`config.mk`:
```
export PLATFORM = asap7
export DESIGN_NAME = mem_access_sequencer
export DESIGN_NICKNAME = d
export VERILOG_FILES = /design/src/rtl/mem_access_sequencer.sv
export SDC_FILE = /design/constraint.sdc
export NUM_CORES = 1
export LEC_CHECK = 0
export BUFFER_PORTS_ARGS = -buffer_cell BUFx2_ASAP7_75t_R
export CAP_MARGIN = 30
export CORE_ASPECT_RATIO = 1.5
export CORE_MARGIN = 2
export CORE_UTILIZATION = 46
export CORNER = BC
export DETAILED_ROUTE_END_ITERATION = 8
export HOLD_SLACK_MARGIN = 12.0
export PLACE_DENSITY = 0.85
export SYNTH_ARGS = -nofsm -noshare
export SYNTH_HDL_FRONTEND = slang
export SYNTH_SLANG_ARGS = --single-unit
```
`constraint.sdc`:
```
# times in ps, capacitances in fF
create_clock -name clk -period 140 [get_ports clk]
set_input_delay 42 -clock clk [delete_from_list [all_inputs] [get_ports clk]]
set_output_delay 42 -clock clk [all_outputs]
set_load 2 [all_outputs]
```
`src/rtl/mem_access_sequencer.sv`:
```
// mem_access_sequencer
//   Sequences single-byte SRAM accesses through a four-state FSM
//   (IDLE -> SETUP -> STROBE -> HOLD) and drives the SRAM strobes and
//   the two data-bus bridge enables for each access.
//
//   Parameter
//     WAIT_STATES    extra STROBE cycles per access (0..15)
//
//   Optional feature
//     MEMSEQ_BACK_TO_BACK_EN  when defined, a new request may be accepted
//                             in HOLD and the FSM goes straight to SETUP.
//
//   Ports
//     clk, rst_n             clock, asynchronous active-low reset
//     req_valid/req_ready    request handshake
//     req_write, req_addr    request kind and byte address
//     mem_addr               registered SRAM address
//     mem_ce_n/oe_n/we_n     SRAM strobes (active low)
//     d_membridge_n          MainBus->MemData bridge enable (active low)
//     a_membridge_n          MemData->MainBus bridge enable (active low)
//     mem_data               MemData bus, sampled on reads
//     rdata, rdata_valid     last read byte and its one-cycle update pulse
//     busy                   FSM not in IDLE
module mem_access_sequencer #(
  parameter int unsigned WAIT_STATES = 1
) (
  input  logic        clk,
  input  logic        rst_n,
  input  logic        req_valid,
  output logic        req_ready,
  input  logic        req_write,
  input  logic [15:0] req_addr,
  output logic [15:0] mem_addr,
  output logic        mem_ce_n,
  output logic        mem_oe_n,
  output logic        mem_we_n,
  output logic        d_membridge_n,
  output logic        a_membridge_n,
  input  logic [7:0]  mem_data,
  output logic [7:0]  rdata,
  output logic        rdata_valid,
  output logic        busy
);

  typedef enum logic [1:0] {IDLE, SETUP, STROBE, HOLD} state_t;

  localparam logic [3:0] WS = 4'(WAIT_STATES);

  state_t     state;
  logic       wr;       // direction of the access in flight
  logic [3:0] cnt;      // remaining STROBE cycles minus one
  logic       started;  // low until the first edge after reset release
  logic       accept;

  // req_ready is held low during reset and only rises once the first
  // clock edge after release has been seen.
`ifdef MEMSEQ_BACK_TO_BACK_EN
  assign req_ready = started && (state == IDLE || state == HOLD);
`else
  assign req_ready = started && (state == IDLE);
`endif

  assign accept = req_valid && req_ready;

  always_ff @(posedge clk or negedge rst_n) begin
    if (!rst_n) begin
      state       <= IDLE;
      wr          <= 1'b0;
      cnt         <= 4'd0;
      mem_addr    <= 16'd0;
      rdata       <= 8'd0;
      rdata_valid <= 1'b0;
      started     <= 1'b0;
    end else begin
      started     <= 1'b1;
      rdata_valid <= 1'b0;
      case (state)
        IDLE: begin
          if (accept) begin
            state    <= SETUP;
            mem_addr <= req_addr;
            wr       <= req_write;
          end
        end
        SETUP: begin
          state <= STROBE;
          cnt   <= WS;
        end
        STROBE: begin
          if (cnt == 4'd0) begin
            state <= HOLD;
            // Read data is taken on the edge that ends the last strobe cycle.
            if (!wr) begin
              rdata       <= mem_data;
              rdata_valid <= 1'b1;
            end
          end else begin
            cnt <= cnt - 4'd1;
          end
        end
        HOLD: begin
          // accept can only be high here when back-to-back issue is enabled.
          if (accept) begin
            state    <= SETUP;
            mem_addr <= req_addr;
            wr       <= req_write;
          end else begin
            state <= IDLE;
          end
        end
        default: state <= IDLE;
      endcase
    end
  end

  // Strobes are pure decodes of the registered state and direction, so
  // reset forces them inactive immediately.
  assign busy          = (state != IDLE);
  assign mem_ce_n      = (state == IDLE);
  assign mem_oe_n      = !(!wr && (state == SETUP || state == STROBE));
  assign mem_we_n      = !(wr && state == STROBE);
  assign d_membridge_n = !(wr && state != IDLE);
  assign a_membridge_n = !(!wr && state == STROBE);

endmodule

```
# Word-level counts from Yosys, hierarchy flattened
# Index checks and enable logic that the tools add are counted.
[word_totals] reg_bits=33 inputBits=28 out_inout_bits=32
[op_classes] addsub=1 n_eq_ne=6 n_mux=9 bitwise=1 n_reduce_logical=21
[op_table] operator="$pmux 2 s4" n=1
[op_table] operator="$pmux 4 s2" n=1
[op_table] operator="$logic_and 1x1->1" n=6
[op_table] operator="$reduce_and 2->1" n=3
[op_table] operator="$logic_not 1->1" n=5
[op_table] operator="$eq 2x2->1 const B" n=2
[op_table] operator="$logic_not 4->1" n=1
[op_table] operator="$mux 1" n=4
[op_table] operator="$mux 2" n=2
[op_table] operator="$mux 4" n=1
[op_table] operator="$ne 2x2->1 const B" n=2
[op_table] operator="$reduce_bool 2->1" n=2
[op_table] operator="$sub 4x1->4 const B" n=1
[op_table] operator="$reduce_and 3->1" n=1
[op_table] operator="$eq 2x1->1 const B" n=1
[op_table] operator="$logic_not 2->1" n=1
[op_table] operator="$ne 2x1->1 const B" n=1
[op_table] operator="$reduce_or 2->1" n=1
[op_table] operator="$logic_or 1x1->1" n=1
[op_table] operator="$not 1->1" n=1

# Depth between registers and ports, before layout
# Gate-level depths: netlist of run 1.
[logic_depth] depth_word=5 ltp_mapped=6 depth_no_buf=4

# Least setup slack after synthesis of run 1
# No wires, ideal clock.
[synth_path] kind="reg2out" start="reg state[0]" end="out req_ready" arrival_ps=113.8 required_time_ps=98.0 path_slack_ps=-15.8 stages_incl_launch_ff=6 n_path_buf=2 cell_sequence="DFFASRHQNx1 -> BUFx6f -> NAND2x2 -> INVx2 -> BUFx3 -> AND2x2"
[synth_between] elab_chain_len=2
[synth_rtl] item="from (decl)" line_no="49" text="state_t state;"
[synth_rtl] item="from (signal assigned)" line_no="67" text="state <= IDLE;"
[synth_rtl] item="from (signal assigned)" line_no="80" text="state <= SETUP;"
[synth_rtl] item="from (signal assigned)" line_no="86" text="state <= STROBE;"
[synth_rtl] item="$logic_not 2->1"
[synth_rtl] item="net mem_ce_n" line_no="34" text="output logic mem_ce_n,"
[synth_rtl] item="$logic_and 1x1->1" line_no="60" text="assign req_ready = started && (state == IDLE);"
[synth_rtl] item="to (decl)" line_no="30" text="output logic req_ready,"
# The timed path passes the listed nets, and every way through them passes these cells.

# Final worst setup path of run 1
[layout_path] start="reg state[1]" end="out mem_we_n"
[layout_between] elab_chain_len=3
[layout_rtl] item="$eq 2x2->1" line_no="121" text="assign mem_we_n = !(wr && state == STROBE);"
[layout_rtl] item="$logic_and 1x1->1" line_no="121"
[layout_rtl] item="$logic_not 1->1" line_no="121"
[layout_rtl] item="to (decl)" line_no="36" text="output logic mem_we_n,"
# Every way passes these cells.

==> results of run 1 <==
==> worst max-delay path: stages (launching register included) <==
cell and delay (ps):
DFFASRHQNx1 58, BUFx3 22, OR3x1 20, BUFx3 14
==> worst max-delay path by stage <==
stage                               startpoint   endpoint  cells past startpoint
after floorplan           state[1]$_DFFE_PN0P_  req_ready                      5
after global placement    state[1]$_DFFE_PN0P_   mem_we_n                      3
after detailed placement  state[1]$_DFFE_PN0P_   mem_we_n                      3
after CTS                 state[1]$_DFFE_PN0P_   mem_we_n                      3
after global routing      state[1]$_DFFE_PN0P_   mem_we_n                      3
final                     state[1]$_DFFE_PN0P_   mem_we_n                      3
==> synthesized netlist by cell type <==
master,number,share of area (%)
AND2x2,2,0.74
AND3x1,3,1.1
AND4x1,17,7.4
AND5x2,1,1.2
AO21x1,10,3.7
AO21x2,9,3.9
AO22x1,1,0.56
AO33x2,1,0.62
AOI21x1,2,0.99
BUFx2,7,2.2
BUFx3,1,0.37
BUFx6f,3,1.9
DFFASRHQNx1,33,53
INVx1,32,6.0
INVx2,2,0.50
MAJx2,1,0.56
NAND2x1,4,1.5
NAND2x2,1,0.62
NAND3x1,2,1.4
OA211x2,1,0.50
OA21x2,8,3.5
OR3x1,4,1.5
OR3x2,1,0.43
OR4x1,2,0.87
OR5x1,8,4.0
TIEHIx1,1,0.19
XOR2x2,1,0.68
==> per-layer routing <==
metal	wire, um	GRT usage, %	up-vias
M1	-	-	790
M2	191	10.07	1117
M3	318	11.99	145
M5	50	3.428	0
M6	0	0	0
M4	76	3.207	49
M7	0	0	-
==> sequential cells by signal (all words and copies together), names as in the netlist <==
| register | count |
|---|---|
| cnt | 4 |
| rdata_valid | 1 |
| rdata | 8 |
| state | 2 |
| wr | 1 |
| mem_addr | 16 |
| started | 1 |
==> layout make-up <==
| cell class | count | area, um2 |
|---|---|---|
| sequential | 33 | 12.51 |
| fill | 225 | 11.65 |
| multi-input combinational | 82 | 9.010 |
| tap | 62 | 1.808 |
| clock buffer | 8 | 0.9477 |
| timing repair buffer | 106 | 9.375 |
| inverter | 34 | 1.575 |
| tie | 34 | 1.487 |
==> stage by stage <==
step	cells	hold slack, ps
4_1_cts	346	19.44
5_1_grt	359	17.53
6_report	359	16.81
2_1_floorplan	191	25.10
3_3_place_gp	319	39.68
3_5_place_dp	319	39.79
==> power breakdown <==
part           switching [W]  internal (W)  leakage [nW]
clock               0.000117      0.000160         0.750
sequential         0.0000639      0.000557          3.79
combinational       0.000621      0.000809          14.6
total               0.000803       0.00153          19.1
==> logic make-up (layout without fill, tap and decap cells) <==
family          Yosys count  after routing  share of synthesized area, %
compound gates           32             32                         13.77
simple gates             45             48                         20.72
xor+xnor                  1              1                        0.6824
flops                    33             33                         53.23
fa+ha+maj                 1              1                        0.5583
other cells               1             34                        0.1861
buf+inv                  45            148                         10.86
==> timing repair <==
| action | in CTS | in global routing |
|---|---|---|
| resized for setup | 46 | 7 |
| setup endpoints to repair | 62 | 63 |
| cloned | 3 | 0 |
| pin swaps | 10 | 7 |
| setup buffers | 17 | 15 |
==> reports/metrics.cfg, run 1 <==
[critical_path]
cp.required_ps=98
worstPathArrival_ps=152
r2r_cells=6
worstSetupEndpointType=output port
critPathMaxFanout=4
r2r-end=state[0]$_DFFE_PN0P_
reg2reg_from=state[1]$_DFFE_PN0P_
worst_setup_path_start_kind=flip-flop
crit_type=flip-flop to output port
rrSetupSlack_ps=-21

[power_and_ir_drop]
peakVddDrop_uv=35400
power_w=0.002328
power_leakage_nw=19.14
power_density_nw_per_um2=63420

[layout]
fin_nets=324
final_common_cell=BUFx3
drive_gt1_share_pct=49.49
fin_util_pct=75.91
antennaDiodeCount=0
final_cell_area_um2=36.71
area_growth_pct=56.20
layout_common_cells=70 x BUFx3, 34 x TIEHIx1, 33 x DFFASRHQNx1, 32 x BUFx2, 30 x INVx1

[drt]
wl_per_cell_um=1.774
drc=0
via_count=2101
drt_wl_total_um=637
via_per_inst=5.852
drtIter0Drc=25
ant_nets=0
dr.pass1.iters=3

[sta]
setup_viol=63
maxSlewViolCount=0
hold_viol_final=0
slew_headroom_pct=66.22
post-route-min-period_ps=194.1
fin_ws_ps=-54.13
fmax_mhz=5151
worst_slew_pin_slew_ps=108.1
min_period_over_period_pct=138.7
tns_ps=-915.8
rsz0062_at_grt=true
skew_ps=2.943

[floorplan]
io_pins=60
dieArea_um2=125.4
start_util_pct=48.60
rows=31
die_w_um=9.836
die_y_um=12.75
core_area_um2=48.36

[clock_tree]
hold_buffers=0
numCtsBuffers=5
clockRootBuffer=BUFx2
path_clk_slew_ps=23
cts_buffer_depth=2
htree_levels=2
cts_sinks=33
insertion_delay_ps=38
tritoncts=built

[synth]
synth_area_um2=23.50
seq_area_frac_synth_pct=53.23
synth.avg_cell_area_um2=0.1488
yosysUniqueCellTypes=27
ys.warnings.count=1
ys_seq_elements=33
syn_inst=158

[grt]
grt_pass1_vias=1956
track_usage_pct=5.844
grt_pass1_wl_um=948
grt_max_degree=34
globalRouteOverflowTotal=0

[job]
maxCapViolations=0

[place]
place.gp.congestion=0.5153
placed_area_um2=31.86
io_buffers=59
pre_cts_ws_ps=-17.76
place_hpwl_um=433.3

[hold_path]
hold_class=primary input to async pin

[run_status]
status=finished with violations
violations=negative setup slack

No activity file was read; power rests on OpenSTA's default activity.
==> inputs of run 2 (changes only) <==
- CELL_PAD_IN_SITES_DETAIL_PLACEMENT: not set -> 1
- CELL_PAD_IN_SITES_GLOBAL_PLACEMENT: not set -> 1
- CORE_UTILIZATION: 46 -> 36
==> reports/metrics.cfg, run 2 (synthesis results as in run 1) <==
[run_status]
status=finished with violations
violations=negative setup slack

[layout]
largest_reg_flops=16  ; unchanged
top_regs=mem_addr (16), rdata (8), cnt (4)
antennaDiodeCount=0  ; unchanged
area_growth_pct=59.93
drive_gt1_share_pct=50.00  ; +0.51 points
top_register=mem_addr
final_cell_area_um2=37.59  ; +2.4%
fin_nets=325  ; +0.31%
layout_common_cells=65 x BUFx3, 34 x TIEHIx1, 33 x DFFASRHQNx1, 32 x BUFx2, 30 x INVx1
final_common_cell=BUFx3

[clock_tree]
path_clk_slew_ps=24  ; about the same
hold_buffers=0  ; unchanged
htree_levels=2  ; unchanged
cts_buffer_depth=2  ; unchanged
clockRootBuffer=BUFx2
tritoncts=built
insertion_delay_ps=38  ; about the same
cts_sinks=33  ; unchanged
numCtsBuffers=5  ; unchanged

[place]
io_buffers=59  ; unchanged
place_hpwl_um=478.4  ; +10%
place.gp.congestion=0.5491  ; +6.6%
placed_area_um2=31.97  ; +0.37%

[critical_path]
reg2reg_from=state[1]$_DFFE_PN0P_
cp_num_cells=4  ; +1
endpoint=req_ready
path_cells=NAND2x2 > INVx3 > AND2x4 > BUFx6f
rrSetupSlack_ps=-27  ; -7 ps
cp_top_family=flip-flops
r2r_cells=7  ; +1
worst_setup_path_start_kind=flip-flop
crit_buf_inv=2  ; unchanged
crit_type=flip-flop to output port
cp-startpoint=state[0]$_DFFE_PN0P_
cp.required_ps=98  ; about the same
slowest_delay_ps=60  ; +2 ps
r2r-end=mem_addr[7]$_DFFE_PN0P_
worstSetupEndpointType=output port
worstPathArrival_ps=156  ; +4 ps
critPathMaxFanout=4  ; unchanged
slowest_stage=DFFASRHQNx1

[drt]
wl_m4_um=70  ; -7.9%
via_count=2068  ; -1.6%
dr.pass1.iters=3  ; unchanged
drc=0  ; unchanged
wl_m2_um=239  ; +25%
ant_nets=0  ; unchanged
wl_m3_um=382  ; +20%
via_per_inst=5.589  ; -4.5%
drtIter0Drc=28  ; +12%
drt_wl_total_um=729  ; +14%
wl_per_cell_um=1.970  ; +11%

[sta]
slew_headroom_pct=62.15  ; -4.1 points
min_period_over_period_pct=141.4  ; +2.7 points
worst_slew_pin_slew_ps=121.1  ; +13.04 ps
setup_viol=63  ; unchanged
fin_ws_ps=-57.95  ; -3.818 ps
post-route-min-period_ps=197.9  ; +3.818 ps
skew_ps=3.076  ; +0.1327 ps
tns_ps=-1266  ; -350.4 ps
hold_viol_final=0  ; unchanged
fmax_mhz=5052  ; -1.9%
maxSlewViolCount=0  ; unchanged
rsz0062_at_grt=true

[power_and_ir_drop]
power_density_nw_per_um2=64720  ; +2.0%
power_leakage_nw=19.74  ; +3.1%
peakVddDrop_uv=10840  ; -69%

[grt]
globalRouteOverflowTotal=0  ; unchanged
grt_pass1_vias=2100  ; +7.4%
grt_max_degree=34  ; unchanged
grt_pass1_wl_mm=1.101  ; +16%
track_usage_pct=5.936  ; +0.093 points

[floorplan]
rows=36  ; +16%
core_area_um2=63.51  ; +31%
start_util_pct=37.01  ; -12 points
dieArea_um2=147.3  ; +17%
io_pins=60  ; unchanged
die_w_um=10.60  ; +7.7%
die_y_um=13.90  ; +9.0%

[hold_path]
hold_class=primary input to async pin

[job]
maxCapViolations=0  ; unchanged

## run 2: stage by stage
step	util, %	worst slack (ps)	power (W)	hold slack [ps]	instances
detailed placement	50.34	-20.19	0.001675	39.82	329
CTS	57.37	-64.13	0.002320	19.66	360
global placement	50.34	-18.37	0.001658	39.14	329
finish	59.18	-57.95	0.002433	13.07	370
global route	59.18	-65.60	0.002522	15.14	370
floorplan	-	-9.206	0.001349	25.10	191
## run 2: metal layers
metal / global-route usage [%] / part of all wire, % / vias up
M1: - / - / 792
M2: 10.58 / 33 / 1132
M3: 12.91 / 52 / 103
M4: 3.087 / 9.6 / 39
M5: 2.310 / 4.9 / 2
M6: 0 / 0 / 0
M7: 0 / 0 / -
## run 2: worst min path at each step
stage	from	endpoint	slack, ps
finish	rst_n	rdata_valid$_DFF_PN0_	13
global route	rst_n	rdata_valid$_DFF_PN0_	15
CTS	rst_n	mem_addr[12]$_DFFE_PN0P_	20
detailed placement	mem_addr[8]$_DFFE_PN0P_	mem_addr[8]$_DFFE_PN0P_	40
global placement	mem_addr[8]$_DFFE_PN0P_	mem_addr[8]$_DFFE_PN0P_	39
floorplan	rst_n	cnt[0]$_DFFE_PN0P_	25
## run 2: report_power, final
part	total [W]	internal, W	switching, W
sequential	0.000622	0.000557	0.0000655
combinational	0.00153	0.000877	0.000649
clock	0.000284	0.000160	0.000124
total	0.00243	0.00159	0.000839
## run 2: cell type report
type | count | area, um2
fillers | 490 | 25.92
flip-flops and latches | 33 | 12.51
repair buffers | 107 | 9.929
multi-input cells | 82 | 9.025
well taps | 72 | 2.100
inverters | 34 | 1.589
tie cells | 34 | 1.487
clock buffers | 8 | 0.9477
## run 2: timing repair
item / 4_1_cts / 5_1_grt
pin swaps: 12 / 11
resized for setup: 59 / 13
gates cloned: 4 / 0
setup endpoints to repair: 63 / 63
setup buffers: 19 / 16
## run 2: worst register-to-register path, delay by kind of cell, from the launching register on
family / cells / stage delay [ps]
flip-flops: 1 / 47
AO/OA/AOI/OAI: 1 / 13
buffers and inverters: 4 / 63
AND/OR/NAND/NOR: 2 / 33
==> inputs of run 3 (changes only) <==
- BUFFER_PORTS_ARGS: -buffer_cell BUFx2_ASAP7_75t_R -> not set
- CORE_UTILIZATION: 36 -> 44
- DONT_BUFFER_PORTS: not set -> 1
==> reports/metrics.cfg, run 3 (synthesis results as in run 1) <==
[run_status]
status=finished with violations
violations=negative setup slack

[layout]
final_cell_area_um2=33.46  ; -11%
final_common_cell=BUFx3
largest_reg_flops=16  ; unchanged
drive_gt1_share_pct=51.59  ; +1.6 points
top_regs=mem_addr (16), rdata (8), cnt (4)
layout_common_cells=35 x BUFx3, 34 x TIEHIx1, 33 x DFFASRHQNx1, 25 x INVx2, 22 x BUFx2
top_register=mem_addr
regArea_um2=12.51  ; unchanged
final_cells=316  ; -15%
antennaDiodeCount=0  ; unchanged
n_fill_cell=390  ; -20%
area_growth_pct=42.37
fin_nets=279  ; -14%
multi_input_area_um2=9.010  ; -0.16%

[place]
pre_cts_ws_ps=-13.51  ; +6.685 ps
io_buffers=0  ; -100%
place.gp.congestion=0.5614  ; +2.2%
place_hpwl_um=483.4  ; +1.0%
placed_area_um2=28.08  ; -12%
dp_cells=266  ; -19%

[sta]
maxSlewViolCount=0  ; unchanged
worst_slew_pin_slew_ps=117.3  ; -3.784 ps
post-route-min-period_ps=189.1  ; -8.886 ps
hold_viol_final=0  ; unchanged
whs_ps=12.17  ; -0.8959 ps
slew_headroom_pct=63.33  ; +1.2 points
min_period_over_period_pct=135.0  ; -6.3 points
tns_ps=-853.3  ; +413.0 ps
fmax_mhz=5289  ; +4.7%
fin_ws_ps=-49.06  ; +8.886 ps
rsz0062_at_grt=true
setup_viol=43  ; -32%
skew_ps=3.729  ; +0.6533 ps

[clock_tree]
insertion_delay_ps=39  ; about the same
path_clk_slew_ps=26  ; +3 ps
numCtsBuffers=5  ; unchanged
cts_sinks=33  ; unchanged
cts_buffer_depth=2  ; unchanged
htree_levels=2  ; unchanged
clockRootBuffer=BUFx2
tritoncts=built

[critical_path]
rrSetupSlack_ps=-34  ; -7 ps
reg2reg_from=state[1]$_DFFE_PN0P_
r2r_cells=8  ; +1
critPathMaxFanout=5  ; +1
worst_setup_path_start_kind=flip-flop
worstSetupEndpointType=output port
cp.required_ps=98  ; about the same
crit_type=flip-flop to output port
worstPathArrival_ps=147  ; -9 ps
r2r-end=mem_addr[3]$_DFFE_PN0P_

[power_and_ir_drop]
peakVddDrop_uv=31580  ; +190%
power_density_nw_per_um2=62670  ; -3.2%
power_leakage_nw=17.17  ; -13%

[hold_path]
hold_depth=2
hold_class=primary input to flip-flop
min_to=mem_addr[14]$_DFFE_PN0P_
hp-start=req_addr[14]

[drt]
ant_nets=0  ; unchanged
wl_m4_um=111  ; +59%
wl_m3_um=437  ; +14%
via_count=2042  ; -1.3%
via_per_inst=6.462  ; +16%
drt_wl_total_um=821  ; +13%
wl_m2_um=219  ; -8.4%
drc=0  ; unchanged
wl_per_cell_um=2.598  ; +32%
drtIter0Drc=23  ; -18%
dr.pass1.iters=4  ; +1

[grt]
track_usage_pct=6.775  ; +0.84 points
globalRouteOverflowTotal=0  ; unchanged
grt_max_degree=34  ; unchanged
grt_pass1_vias=1934  ; -7.9%
grt_pass1_wl_mm=1.069  ; -2.9%

[job]
maxCapViolations=0  ; unchanged

[floorplan]
dieArea_um2=129.1  ; -12%
die_y_um=12.95  ; -6.8%
io_pins=60  ; unchanged
start_util_pct=46.22  ; +9.2 points
core_area_um2=50.86  ; -20%
rows=32  ; -11%
die_w_um=9.967  ; -5.9%

run 3: cell types whose count changed in the layout (fill, tap and decap cells not counted), moves of 2 or more:
cell,before,now
BUFx3,65,35
INVx2,2,25
OR3x2,3,1
BUFx6f,13,11
INVx3,1,5
NAND2x2,1,3
BUFx8,2,0
BUFx2,32,22
NAND2x1,4,2
INVx1,30,6
run 3: per-layer routing:
metal  up-vias  share of wire, %  GRT usage (%)
M1         695                 -              -
M2        1116                27          10.15
M3         197                53          15.60
M4          34                14          4.506
M5           0               6.5          2.627
M6           0                 0              0
M7           -                 0              0
run 3: stage by stage:
step	total power, W	util, %
final	0.002097	65.80
after global routing	0.002156	65.80
after CTS	0.001992	63.25
after detailed placement	0.001556	55.22
after global placement	0.001533	55.22
after floorplan	0.001349	-
run 3: timing repair:
item,in CTS,in global routing
setup endpoints to repair,41,62
resized for setup,24,25
endpoints found under the hold margin,42,9
cloned,2,0
hold buffers,10,7
setup buffers,19,8
pin swaps,28,10
run 3: cell type report:
type,count,share of cell area (%)
repair buffers,63,17.65
clock buffers,6,1.786
flip-flops and latches,33,37.39
well taps,64,5.577
multi-input cells,80,26.93
inverters,34,5.795
tie cells,34,4.444
clock inverters,2,0.4357
run 3: critical path, cell delays in order, from the launching register on:
cell	delay (ps)
DFFASRHQNx1	46
BUFx3	21
BUFx6f	15
OR3x1	25
run 3: where the power goes:
part           internal [W]  switching (W)  leakage (nW)
sequential         0.000556      0.0000955          3.79
combinational      0.000593       0.000618          12.8
clock              0.000104       0.000130         0.544
run 3: how the worst max path moves through the flow:
| stage | slack [ps] | cells past startpoint | from | end |
|---|---|---|---|---|
| floorplan | -9 | 5 | state[1]$_DFFE_PN0P_ | req_ready |
| global placement | -12 | 3 | state[1]$_DFFE_PN0P_ | mem_oe_n |
| detailed placement | -14 | 3 | state[1]$_DFFE_PN0P_ | mem_oe_n |
| CTS | -47 | 3 | state[1]$_DFFE_PN0P_ | a_membridge_n |
| global route | -54 | 3 | state[1]$_DFFE_PN0P_ | a_membridge_n |
| finish | -49 | 3 | state[1]$_DFFE_PN0P_ | a_membridge_n |
